<file path="src/rtl/mic_sample_fifo.sv">
// ============================================================================
// Module  : mic_sample_fifo
// Brief   : APB-attached circular sample buffer with fill status, sticky
//           overflow flag and a threshold interrupt.
// Revision: 1.0 - initial release
// ============================================================================
`default_nettype none

module mic_sample_fifo #(
    parameter int DEPTH      = 16,
    parameter int DEPTH_LOG2 = 4
) (
    input  logic        PCLK,
    input  logic        PRESETn,
    input  logic        sample_valid,
    input  logic [15:0] sample_data,
    input  logic        PSEL,
    input  logic [11:0] PADDR,
    input  logic        PENABLE,
    input  logic        PWRITE,
    input  logic [31:0] PWDATA,
    output logic [31:0] PRDATA,
    output logic        PREADY,
    output logic        PSLVERR,
    output logic        irq
);

    localparam int              CW            = DEPTH_LOG2 + 1;
    localparam logic [CW-1:0]   c_FULL        = CW'(DEPTH);
    localparam logic [CW-1:0]   c_CNT_ONE     = CW'(1);
    localparam logic [DEPTH_LOG2-1:0] c_PTR_ONE = DEPTH_LOG2'(1);
    localparam logic [6:0]      c_THRESH_RST  = 7'(DEPTH / 2);
    localparam logic [3:0]      c_ADDR_DATA   = 4'h0;
    localparam logic [3:0]      c_ADDR_STATUS = 4'h4;
    localparam logic [3:0]      c_ADDR_CTRL   = 4'h8;
    localparam logic [3:0]      c_ADDR_CLEAR  = 4'hC;

    logic [15:0]           mem_q [DEPTH];
    logic [DEPTH_LOG2-1:0] wr_ptr_q, wr_ptr_d;
    logic [DEPTH_LOG2-1:0] rd_ptr_q, rd_ptr_d;
    logic [CW-1:0]         count_q, count_d;
    logic                  ovf_q, ovf_d;
    logic                  en_q, en_d;
    logic                  irq_en_q, irq_en_d;
    logic [6:0]            thresh_q, thresh_d;
    logic                  irq_q, irq_d;

    logic       w_rd, w_wr, w_empty, w_full;
    logic       w_pop, w_push, w_drop, w_flush, w_ctrl_wr, w_mem_we;
    logic [3:0] w_addr;
    logic [31:0] w_status;
    logic       w_unused_bits;

    assign w_addr    = PADDR[3:0];
    assign w_rd      = PSEL & PENABLE & ~PWRITE;
    assign w_wr      = PSEL & PENABLE & PWRITE;
    assign w_empty   = (count_q == '0);
    assign w_full    = (count_q == c_FULL);
    assign w_pop     = w_rd & (w_addr == c_ADDR_DATA) & ~w_empty;
    assign w_flush   = w_wr & (w_addr == c_ADDR_CLEAR) & PWDATA[0];
    assign w_ctrl_wr = w_wr & (w_addr == c_ADDR_CTRL);
    // A pop frees the head slot this same edge, so a full buffer still accepts.
    assign w_push    = sample_valid & en_q & (~w_full | w_pop);
    assign w_drop    = sample_valid & en_q & w_full & ~w_pop;
    assign w_mem_we  = w_push & ~w_flush;

    assign w_unused_bits = ^{PADDR[11:4], PWDATA[31:15], PWDATA[7:2]};

    always_comb begin
        wr_ptr_d = wr_ptr_q;
        rd_ptr_d = rd_ptr_q;
        count_d  = count_q;
        ovf_d    = ovf_q;
        if (w_flush) begin
            wr_ptr_d = '0;
            rd_ptr_d = '0;
            count_d  = '0;
            ovf_d    = 1'b0;
        end else begin
            if (w_push) wr_ptr_d = wr_ptr_q + c_PTR_ONE;
            if (w_pop)  rd_ptr_d = rd_ptr_q + c_PTR_ONE;
            case ({w_push, w_pop})
                2'b10:   count_d = count_q + c_CNT_ONE;
                2'b01:   count_d = count_q - c_CNT_ONE;
                default: count_d = count_q;
            endcase
            if (w_drop) ovf_d = 1'b1;
        end
    end

    always_comb begin
        en_d     = en_q;
        irq_en_d = irq_en_q;
        thresh_d = thresh_q;
        if (w_ctrl_wr) begin
            en_d     = PWDATA[0];
            irq_en_d = PWDATA[1];
            thresh_d = PWDATA[14:8];
        end
        // Evaluated on next-state values so irq lines up with the new count.
        irq_d = irq_en_d & ((count_d >= thresh_d[CW-1:0]) | ovf_d);
    end

    always_ff @(posedge PCLK or negedge PRESETn) begin
        if (!PRESETn) begin
            wr_ptr_q <= '0;
            rd_ptr_q <= '0;
            count_q  <= '0;
            ovf_q    <= 1'b0;
            en_q     <= 1'b1;
            irq_en_q <= 1'b0;
            thresh_q <= c_THRESH_RST;
            irq_q    <= 1'b0;
        end else begin
            wr_ptr_q <= wr_ptr_d;
            rd_ptr_q <= rd_ptr_d;
            count_q  <= count_d;
            ovf_q    <= ovf_d;
            en_q     <= en_d;
            irq_en_q <= irq_en_d;
            thresh_q <= thresh_d;
            irq_q    <= irq_d;
        end
    end

    always_ff @(posedge PCLK) begin
        if (w_mem_we) mem_q[wr_ptr_q] <= sample_data;
    end

    always_comb begin
        w_status                = '0;
        w_status[CW+7:8]        = count_q;
        w_status[2]             = ovf_q;
        w_status[1]             = w_full;
        w_status[0]             = w_empty;
    end

    always_comb begin
        PRDATA = '0;
        case (w_addr)
            c_ADDR_DATA:   PRDATA = w_empty ? 32'h0 : {15'h0, 1'b1, mem_q[rd_ptr_q]};
            c_ADDR_STATUS: PRDATA = w_status;
            c_ADDR_CTRL:   PRDATA = {17'h0, thresh_q, 6'h0, irq_en_q, en_q};
            c_ADDR_CLEAR:  PRDATA = 32'h0;
            default:       PRDATA = 32'hDEAD_DEAD;
        endcase
    end

    assign PREADY  = 1'b1;
    assign PSLVERR = 1'b0;
    assign irq     = irq_q;

endmodule

`default_nettype wire

</file>
<file path="config.mk">
export PLATFORM = ihp-sg13g2
export DESIGN_NAME = mic_sample_fifo
export DESIGN_NICKNAME = d
export VERILOG_FILES = /design/src/rtl/mic_sample_fifo.sv
export SDC_FILE = /design/constraint.sdc
export NUM_CORES = 1
export LEC_CHECK = 0
export ABC_CLOCK_PERIOD_IN_PS = 1800
export BUFFER_PORTS_ARGS = -buffer_cell sg13g2_buf_2
export CORE_AREA = 20 20 244 247
export CTS_CLUSTER_SIZE = 5
export DETAILED_ROUTE_END_ITERATION = 12
export DIE_AREA = 0 0 264 267
export GPL_ROUTABILITY_DRIVEN = 0
export PLACE_DENSITY_LB_ADDON = 0.3
export SYNTH_ARGS = -nofsm -noshare
export SYNTH_HDL_FRONTEND = slang
export SYNTH_SLANG_ARGS = --single-unit
</file>
<file path="constraint.sdc">
create_clock -name PCLK -period 1.8 [get_ports PCLK]
set_clock_uncertainty 0.05 [all_clocks]
set_input_delay 0.18 -clock PCLK [delete_from_list [all_inputs] [get_ports PCLK]]
set_output_delay 0.18 -clock PCLK [all_outputs]
set_load 0.02 [all_outputs]
</file>
# Word level (Yosys, flattened, before mapping)
# Memory sizes are Yosys's and may differ from the RTL's.
# Cells that the tools add are included.
dict set report op_classes {
  n_addsub 4
  magnitude_cmp 1
  eq_ne 6
  mux 14
  n_bitwise 21
  reduce_logical 4
}
# op count
set op_table {}
lappend op_table {{$pmux W32 S4} 1}
lappend op_table {{$mux W17} 1}
lappend op_table {{$mux W4} 4}
lappend op_table {{$and A1 B1 Y1} 14}
lappend op_table {{$mux W5} 2}
lappend op_table {{$pmux W5 S2} 1}
lappend op_table {{$add A4 B1 Y4 const B} 2}
lappend op_table {{$eq A4 B4 Y1 const B} 2}
lappend op_table {{$add A5 B1 Y5 const B} 1}
lappend op_table {{$eq A5 B5 Y1 const B} 1}
lappend op_table {{$ge A5 B5 Y1} 1}
lappend op_table {{$logic_not A5 Y1} 1}
lappend op_table {{$mux W1} 5}
lappend op_table {{$not A1 Y1} 5}
lappend op_table {{$sub A5 B1 Y5 const B} 1}
lappend op_table {{$eq A4 B3 Y1 const B} 1}
lappend op_table {{$logic_not A4 Y1} 1}
lappend op_table {{$reduce_bool A2 Y1} 2}
lappend op_table {{$eq A2 B1 Y1 const B} 1}
lappend op_table {{$eq A2 B2 Y1 const B} 1}
lappend op_table {{$or A1 B1 Y1} 2}
dict set report word_totals {
  ff_bits 24
  ram_bits 256
  in_bits 66
  out_inout_bits 35
  wordCells 60
  n_memories 1
}
# name depth word_bits rd rd_ports_with_merged_regs write_ports line_no
set memory_table {}
lappend memory_table {mem_q 16 16 1 0 1 38} ;# logic [15:0] mem_q [DEPTH];

# Depth between registers and ports, before layout
# Gate-level depths: netlist of the first run.
dict set report logic_depth {
  ltp_word 12
  ltp_mapped 12
  mapped_depth_nobuf 8
}

# Worst setup path after synthesis of the first run
# No wires, ideal clock.
dict set report synth_timing {
  path_type {reg-to-output}
  from {reg rd_ptr_q[1]}
  to {out PRDATA[10]}
  arrival_ps 1472
  required_time_ps 1570
  slack_ps 98
  path_stages_with_launch 7
  n_path_buf 2
  path_cell_list {dfrbpq_1 buf_1 buf_1 mux4_1 mux4_1 nand3_1 nand3_1}
}
dict set report synth_via {
  elab_chain_len 3
}
# item line_no
set synth_lines {}
lappend synth_lines {{from (decl)} 40} ;# logic [DEPTH_LOG2-1:0] rd_ptr_q, rd_ptr_d;
lappend synth_lines {{from (signal assigned)} 116} ;# rd_ptr_q <= rd_ptr_d;
lappend synth_lines {{$mem_v2 Z16 W16} -}
lappend synth_lines {{$mux W17} 141} ;# c_ADDR_DATA: PRDATA = w_empty ? 32'h0 : {15'h0, 1'b1, mem_q[rd_ptr_q]};
lappend synth_lines {{$pmux W32 S4} 140} ;# case (w_addr)
lappend synth_lines {{to (decl)} 22} ;# output logic [31:0] PRDATA,
# Every way passes these cells.

# Final worst setup path of the first run
dict set report layout_timing {
  from {reg rd_ptr_q[2]}
  to {out PRDATA[7]}
}
# Same word-level chain as after synthesis.

==> run summary, run 1 <==
Crit Path Class = reg -> out
Fin nets = 1,508
Outcome = complete, but fails checks
Max Freq = 554 MHz
Max Cap Viol = 0
Pwr per Cell Area = 800 mW/mm^2
Worst vdd ir = 10.8 mV
Placed cell area = 0.0274 sq mm
Initial antenna violation count = 0
Yosys top cell by area = dfrbpq_1
Reg clk slew, reported paths = 0.02 ns
Gr busiest metal = Metal2
Minimum clock period = 1.80 ns
First DRT Iteration DRCs = 438
Post-Syn Area = 0.0247 sq mm
Crit. End Element = primary output
Metal4 Usage GRT = 0.000969
CP cell instances = buf_16 -> buf_4 -> nor2b_1 -> a21oi_1 -> o21ai_1 -> a22oi_1 -> nand3_1 -> o21ai_1 -> o21ai_1 -> buf_2
Root buffer cell = buf_8
Ys Warns = 1
Hold Vio Cnt, Final = 0
Largest fanout on the critical path = 8
Metal3 Use GR = 0.147
GR Overflow Total = 0
Cell mode on critical path = o21ai_1
WL final = 45,700 um
Synth-to-layout area growth = 26.1%
Vias/cell = 5.89
Cell Rows = 59
Required time of the critical path = 1.57 ns
Max-fanout violation count = 0
Cell area after layout = 0.0311 sq mm
Die area = 0.0705 sq mm
Mapped Cells = 992
Post-DP HPWL = 33,400 um
Total number of vias = 8,484
CTS HTree Levels = 3
Sequential area share after synthesis = 0.556
# IOs = 101
Drt first pass iters = 4
Worst skew pair latency = 0.34 ns
Leakage = 1.45 uW
Top cells by area, synth = dfrbpq_1, mux2_1, mux4_1, buf_1, buf_8
Longest Clk Path Bufs = 3
CTS Buf Count = 65
Pins over their slew limit = 0
Die span in y = 267 um
Worst Hold Class = in -> reg
Data arrival, critical path = 1.57 ns
Synth Register Bits = 280
DRC = 0
Slew @ Worst Pin = 0.302 ns
First-pass GRT wire length = 68,400 um
Share of layout cells above drive strength 1 = 0.164
Number of global-route vias before repair = 9,334
Aggregate global-route resource usage = 0.0838
CTS tree = done
Die Wd = 264 um
Period utilization = 1.00
Commonest register cell after synthesis = dfrbpq_1
Unrepaired setup endpoints after global routing = yes
Number of port buffers = 62
Startpoint Class = flop
Routed wire length per instance = 31.7 um
Starting Density = 0.495
Slowest cell on crit path = dfrbpq_2
Final setup vio count = 1
Final ANT Viol Nets = 0
Clock Sinks = 280
Setup WS post-layout = -0.00450 ns
Core area = 0.0499 sq mm
Ant. Diodes = 0
TAP cells = 0
Relative slew slack = 0.880
Syn_area_per_cell = 24.9 sq um
Metal2 GRT Util = 0.192
Pwr Total = 24,900 uW
Failing checks = negative setup slack
Largest net degree at the start of global routing = 9
Area share of the largest cell type after synthesis = 0.556
CP peak stage delay = 0.26 ns
Cell variety after synth = 34
flip-flops by register name (all words and copies together) (netlist names):
name	cells
mem_q	256
rd_ptr_q	4
irq_en_q	1
count_q	5
wr_ptr_q	4
en_q	1
irq	1
thresh_q	7
ovf_q	1
cell families after synthesis:
family | count (synthesis) | synth area share
xor gates and xnor gates | 13 | 0.00765
other | 2 | 0.000588
buffers and inverters | 132 | 0.0522
muxes | 339 | 0.299
AOI/OAI and AO/OA | 82 | 0.0328
DFF | 280 | 0.556
and+or+nand+nor | 144 | 0.0521
Yosys cell counts (14+ instances only):
library cell and n:
nand2_1 24, nor2_1 36, mux2_1 278, nor2b_1 19
buf_2 15, nand3_1 22, dfrbpq_1 280, o21ai_1 32
a22oi_1 16, buf_1 84, mux4_1 61, a21oi_1 27
buf_8 14
worst paths after layout:
path                                 from      endpoint  slack, ns  cells after the start
setup reg to reg               count_q[0]  mem_q[3][11]       0.10                     10
hold / removal             sample_data[1]   mem_q[1][1]       0.03                      2
hold reg to reg               mem_q[0][6]   mem_q[0][6]       0.26                      1
max in group asynchronous         PRESETn   rd_ptr_q[1]       1.32                      2
min in group asynchronous         PRESETn   thresh_q[5]       0.05                      1
setup / recovery              rd_ptr_q[2]     PRDATA[7]     -0.005                     10
final cells by class:
cell class / instances / area [sq um]
inverters: 7 / 38.1
multi-input cells: 578 / 9730
repair buffers: 247 / 2960
fillers: 2256 / 18800
flip-flops and latches: 280 / 13700
clock buffers: 65 / 2750
tie cells: 263 / 1910
placed cells by master, fill, tap and decap left out, types with 5 or more instances in the layout:
cell type      netlist  final
nand2b_1             9      7
buf_8               14     38
nand2_1             24     18
xnor2_1              5      5
tielo                1      6
buf_1               84     92
a21oi_1             27     23
nor2b_1             19     17
xor2_1               8      8
dfrbpq_1           280    276
o21ai_1             32     32
nand2_2              0      6
nor2_1              36     34
nand4_1              6      6
dlygate4sd3_1        0     12
tiehi                1    257
buf_16               0     63
mux2_1             278    278
mux4_1              61     61
and2_1               6      6
buf_2               15     84
buf_4               12     23
a22oi_1             16     16
nand3_1             22     22
a21oi_2              2      6
inv_1                7      7
per-stage QoR:
| stage | util | hold slack, ns | worst slack [ns] | std cells | TNS, ns |
|---|---|---|---|---|---|
| floorplan | - | 0.202 | 0.0979 | 1253 | 0 |
| global placement | 0.549 | 0.256 | -0.0315 | 1349 | -0.474 |
| detailed placement | 0.549 | 0.259 | -0.0818 | 1349 | -1.56 |
| CTS | 0.614 | 0.0112 | -0.0409 | 1427 | -0.104 |
| global route | 0.624 | 0.00549 | -0.122 | 1440 | -0.890 |
| finish | 0.624 | 0.0297 | -0.00450 | 1440 | -0.00450 |
worst max-delay path: cells and delay by family, from the launching register on:
kind	cells	cell delay, ns
buf+inv	3	0.35
compound gates	5	0.48
flops	1	0.26
simple gates	2	0.16
metal layers:
layer   part of all wire  vias to the layer above  wire [um]
Metal2              0.51                     3887      23400
Metal1                 -                     4503          -
Metal5           0.00035                        -         16
Metal3              0.47                       90      21600
Metal4             0.014                        4        662
power by group:
part | total (uW) | switching [uW] | internal (uW)
sequential | 13300 | 984 | 12300
clock | 6940 | 2090 | 4840
combinational | 4690 | 1740 | 2950
repair_timing:
action / CTS / global route
hold endpoints to repair: 14 / 0
setup endpoints to repair: 38 / 208
hold buffers: 12 / 0
pin swaps: 4 / 16
resized for setup: 41 / 51
setup buffers: 1 / 13
(Power assumes the default switching activity.)
==> run 2: changes to the inputs <==
- MAX_ROUTING_LAYER: not set -> Metal4
==> run summary, run 2 (same netlist as run 1, synthesis figures left out) <==
Worst Hold Class = in -> reg
Pins over their slew limit = 0 (unchanged)
Relative slew slack = 0.875 (-0.00446)
Slowest cell on crit path = mux4_1
CTS Buf Count = 65 (unchanged)
Initial antenna violation count = 0 (unchanged)
Largest net degree at the start of global routing = 9 (unchanged)
Hold Vio Cnt, Final = 0 (unchanged)
WL final = 45,700 um (about the same)
Max FFs per register = 256 (unchanged)
GR Overflow Total = 0 (unchanged)
CP peak stage delay = 0.27 ns (about the same)
Commonest non-fill, non-tap cell in the layout = mux2_1
Largest regs = mem_q x256, thresh_q x7, count_q x5
Fill cells = 2,256 (unchanged)
Die Wd = 264 um (unchanged)
Drt first pass iters = 5 (+1)
Worst skew pair latency = 0.33 ns (about the same)
Hold Worst Slack = 0.0342 ns (+0.00449 ns)
DP Worst Slack = -0.0818 ns (unchanged)
Pwr Total = 24,900 uW (about the same)
# IOs = 101 (unchanged)
Routed wire length per instance = 31.7 um (about the same)
Fin nets = 1,508 (unchanged)
CTS HTree Levels = 3 (unchanged)
Period utilization = 0.991 (-0.0110)
Most frequent cells in the layout = mux2_1, dfrbpq_1, tiehi
Minimum clock period = 1.78 ns (-0.0199 ns)
Aggregate global-route resource usage = 0.116 (+0.0318)
Post-DP HPWL = 33,400 um (unchanged)
Outcome = completed
Crit Path Class = reg -> out
Final ANT Viol Nets = 0 (unchanged)
Largest fanout on the critical path = 7 (-1)
First DRT Iteration DRCs = 447 (+2.1%)
Vias/cell = 5.90 (about the same)
Worst vdd ir = 10.8 mV (-0.17%)
CTS tree = done
Cell Rows = 59 (unchanged)
First-pass GRT wire length = 68,500 um (+0.12%)
Share of layout cells above drive strength 1 = 0.163 (-0.000694)
DRC = 0 (unchanged)
Setup TNS = 0 ns (+0.00450 ns)
Largest Register = mem_q
Die area = 0.0705 sq mm (unchanged)
CP cell instances = buf_8 -> buf_8 -> mux4_1 -> mux4_1 -> a22oi_1 -> o21ai_1 -> buf_2
Core area = 0.0499 sq mm (unchanged)
Clock Sinks = 280 (unchanged)
Setup WS post-layout = 0.0154 ns (+0.0199 ns)
Max Freq = 560 MHz (+1.1%)
Required time of the critical path = 1.57 ns (about the same)
Pwr per Cell Area = 800 mW/mm^2 (about the same)
Number of global-route vias before repair = 9,394 (+0.64%)
Unrepaired setup endpoints after global routing = yes
Crit. End Element = primary output
Startpoint Class = flop
Leakage = 1.45 uW (about the same)
Data arrival, critical path = 1.55 ns (-0.02 ns)
Longest Clk Path Bufs = 3 (unchanged)
Number of port buffers = 62 (unchanged)
Max-fanout violation count = 0 (unchanged)
Slew @ Worst Pin = 0.313 ns (+0.0112 ns)
Reg clk slew, reported paths = 0.02 ns (about the same)
Total number of vias = 8,492 (+0.094%)
Synth-to-layout area growth = 26.1% (about the same)
Number of standard cells in the final layout excluding fillers = 1,440 (unchanged)
Die span in y = 267 um (unchanged)
Root buffer cell = buf_8
# placed instances = 1,349 (unchanged)
TAP cells = 0 (unchanged)
Max Cap Viol = 0 (unchanged)
Final setup vio count = 0 (-1)
Ant. Diodes = 0 (unchanged)
Starting Density = 0.495 (unchanged)
==> run 2: changes by cell type in the layout (fill, tap and decap cells not counted) <==
| cell | previous run | this run |
|---|---|---|
| nor2_2 | 4 | 3 |
| nor2_1 | 34 | 35 |
| buf_1 | 92 | 93 |
| a21oi_1 | 23 | 22 |
| a21oi_2 | 6 | 7 |
| buf_8 | 38 | 39 |
| buf_4 | 23 | 21 |
==> run 2: area by class of cell <==
cell class                      count  area (sq um)  area share
Clock buffer                       65          2750      0.0885
Inverter                            7          38.1     0.00122
Multi-Input combinational cell    578          9730       0.313
Sequential cell                   280         13700       0.441
Tie cell                          263          1910      0.0613
Timing Repair Buffer              247          2960      0.0952
==> run 2: timing repair <==
action,4_1_cts,5_1_grt
endpoints found under the setup margin,38,204
endpoints found under the hold margin,14,0
resized for setup,41,52
pin swaps,4,14
hold buffers,12,0
setup buffers,1,13
==> run 2: routing by layer <==
layer / vias up / GRT usage / wire, um
Metal5: - / - / 0
Metal4: 0 / 0.000969 / 787
Metal3: 110 / 0.145 / 21600
Metal2: 3876 / 0.193 / 23300
Metal1: 4506 / - / -
==> run 2: stage by stage <==
step	instance area [sq um]	utilization
floorplan	26600	-
global placement	27400	0.549
detailed placement	27400	0.549
CTS	30600	0.614
global route	31100	0.624
finish	31100	0.624
==> run 2: critical path, delay by kind of cell (launching register included) <==
kind / cells / cell delay (ns)
mux: 2 / 0.50
buf+inv: 3 / 0.34
compound gates: 2 / 0.19
flops: 1 / 0.20
==> run 2: power breakdown <==
group | switching [uW] | total, uW | internal, uW
logic | 1740 | 4690 | 2950
clock network | 2100 | 6940 | 4840
registers | 982 | 13300 | 12300
total | 4820 | 24900 | 20100
==> run 2: path summary, 6_finish.rpt <==
kind	end	slack [ns]	cells past startpoint	startpoint
worst max register to register	mem_q[3][9]	0.11	10	count_q[0]
min in group asynchronous	thresh_q[5]	0.06	1	PRESETn
max in group asynchronous	rd_ptr_q[1]	1.32	2	PRESETn
worst max-delay path	PRDATA[14]	0.02	7	rd_ptr_q[1]
worst min-delay path	mem_q[1][7]	0.03	2	sample_data[7]
worst min register to register	mem_q[7][4]	0.26	1	mem_q[7][4]
==> run 3: changes to the inputs <==
- RECOVER_POWER: not set -> 50
==> run summary, run 3 (same netlist as run 1, synthesis figures left out) <==
Outcome = completed
Hold_sp = sample_data[7]
Longest Clk Path Bufs = 3 (unchanged)
Pwr Total = 24,900 uW (about the same)
Final ANT Viol Nets = 0 (unchanged)
Largest net degree at the start of global routing = 9 (unchanged)
Post-DP HPWL = 33,400 um (unchanged)
Setup TNS = 0 ns (unchanged)
Slowest cell on crit path = dfrbpq_1
TAP cells = 0 (unchanged)
Kind of cell adding the most delay to the critical path = simple AND/OR/NAND/NOR gates
Crit Path Class = reg -> reg
Cell Rows = 59 (unchanged)
Die span in y = 267 um (unchanged)
Core area = 0.0499 sq mm (unchanged)
Hold Crit Endpoint = mem_q[1][7]
Max Freq = 561 MHz (+0.11%)
Relative slew slack = 0.883 (+0.00735)
Pins over their slew limit = 0 (unchanged)
Reg clk slew, reported paths = 0.02 ns (about the same)
Synth-to-layout area growth = 25.8%
Slew @ Worst Pin = 0.295 ns (-0.0184 ns)
Minimum clock period = 1.78 ns (-0.00200 ns)
Max FFs per register = 256 (unchanged)
Drt first pass iters = 5 (unchanged)
Largest Register = mem_q
Initial antenna violation count = 0 (unchanged)
DP Worst Slack = -0.0818 ns (unchanged)
Post-layout util = 0.622 (-0.00171)
Fin nets = 1,508 (unchanged)
CP peak stage delay = 0.25 ns (-0.02 ns)
Max Cap Viol = 0 (unchanged)
Worst Hold Class = in -> reg
Number of port buffers = 62 (unchanged)
GR Overflow Total = 0 (unchanged)
Clock Sinks = 280 (unchanged)
Total number of vias = 8,511 (+0.22%)
Crit. End Element = flop
Reg-to-reg startpoint = count_q[0]
CTS tree = done
Ant. Diodes = 0 (unchanged)
Final setup vio count = 0 (unchanged)
R2R cell count = 11 (+1)
Worst R2R End = mem_q[8][8]
Worst skew pair latency = 0.33 ns (about the same)
Worst vdd ir = 10.8 mV (about the same)
Required time of the critical path = 1.96 ns (+0.39 ns)
Data arrival, critical path = 1.94 ns (+0.39 ns)
Largest regs = mem_q x256, thresh_q x7, count_q x5
Aggregate global-route resource usage = 0.116 (unchanged)
Most frequent cells in the layout = mux2_1, dfrbpq_1, tiehi
Routed wire length per instance = 31.7 um (about the same)
Unrepaired setup endpoints after global routing = yes
Die Wd = 264 um (unchanged)
Hold Worst Slack = 0.0345 ns (+0.000266 ns)
Leakage = 1.45 uW (about the same)
Max-fanout violation count = 0 (unchanged)
Die area = 0.0705 sq mm (unchanged)
Pwr per Cell Area = 802 mW/mm^2 (+0.18%)
Period utilization = 0.990 (-0.00111)
Number of global-route vias before repair = 9,394 (unchanged)
WL final = 45,700 um (about the same)
CP cell instances = nor4_2 -> a21oi_1 -> a21oi_1 -> nor2_2 -> inv_1 -> nor4_2 -> buf_1 -> nand2_2 -> buf_8 -> buf_4 -> mux2_1
DRC = 0 (unchanged)
First-pass GRT wire length = 68,500 um (unchanged)
Share of layout cells above drive strength 1 = 0.151 (-0.0125)
Startpoint Class = flop
CTS Buf Count = 65 (unchanged)
First DRT Iteration DRCs = 419 (-6.3%)
Root buffer cell = buf_8
Hold depth = 2 (unchanged)
Crit path buf inv count = 4 (+1)
R2r setup slk = 0.02 ns (-0.09 ns)
Hold Vio Cnt, Final = 0 (unchanged)
Starting Density = 0.495 (unchanged)
Largest fanout on the critical path = 7 (unchanged)
Setup WS post-layout = 0.0174 ns (+0.00200 ns)
Commonest non-fill, non-tap cell in the layout = mux2_1
Worst path depth = 11 (+4)
# IOs = 101 (unchanged)
Vias/cell = 5.91 (+0.22%)
CTS HTree Levels = 3 (unchanged)
[run 3: through the flow]
step / instances / area (sq um)
after floorplan: 1253 / 26600
after global placement: 1349 / 27400
after detailed placement: 1349 / 27400
after CTS: 1427 / 30600
after global routing: 1440 / 31000
final: 1440 / 31000
[run 3: how the worst max path moves through the flow]
stage / from / to / slack [ns]
6_report: count_q[0] / mem_q[8][8] / 0.02
5_1_grt: count_q[0] / mem_q[15][3] / -0.12
4_1_cts: count_q[0] / PRDATA[5] / -0.04
3_5_place_dp: PADDR[2] / mem_q[1][15] / -0.08
3_3_place_gp: PADDR[2] / mem_q[7][10] / -0.03
2_1_floorplan: rd_ptr_q[1] / PRDATA[10] / 0.1
[run 3: cell type report]
class | count | area (sq um)
fillers | 2271 | 18900
multi-input cells | 578 | 9720
clock buffers | 65 | 2750
tie cells | 263 | 1910
repair buffers | 247 | 2890
inverters | 7 | 38.1
flip-flops and latches | 280 | 13700
[run 3: what timing repair did]
action                                  4_1_cts  5_1_grt
setup buffers                                 1       13
resized for setup                            41       52
endpoints found under the hold margin        14        0
endpoints found under the setup margin       38      204
hold buffers                                 12        0
pin swaps                                     4       14
[run 3: report_power, final]
group          total, uW  switching, uW  internal, uW
registers          13300            985         12300
logic               4670           1730          2940
clock network       6940           2100          4840
[run 3: per-layer routing]
layer	track usage	wire length, um	vias up
Metal3	0.145	21500	126
Metal2	0.193	23300	3879
Metal4	0.000969	838	0
Metal1	-	-	4506
Metal5	-	0	-
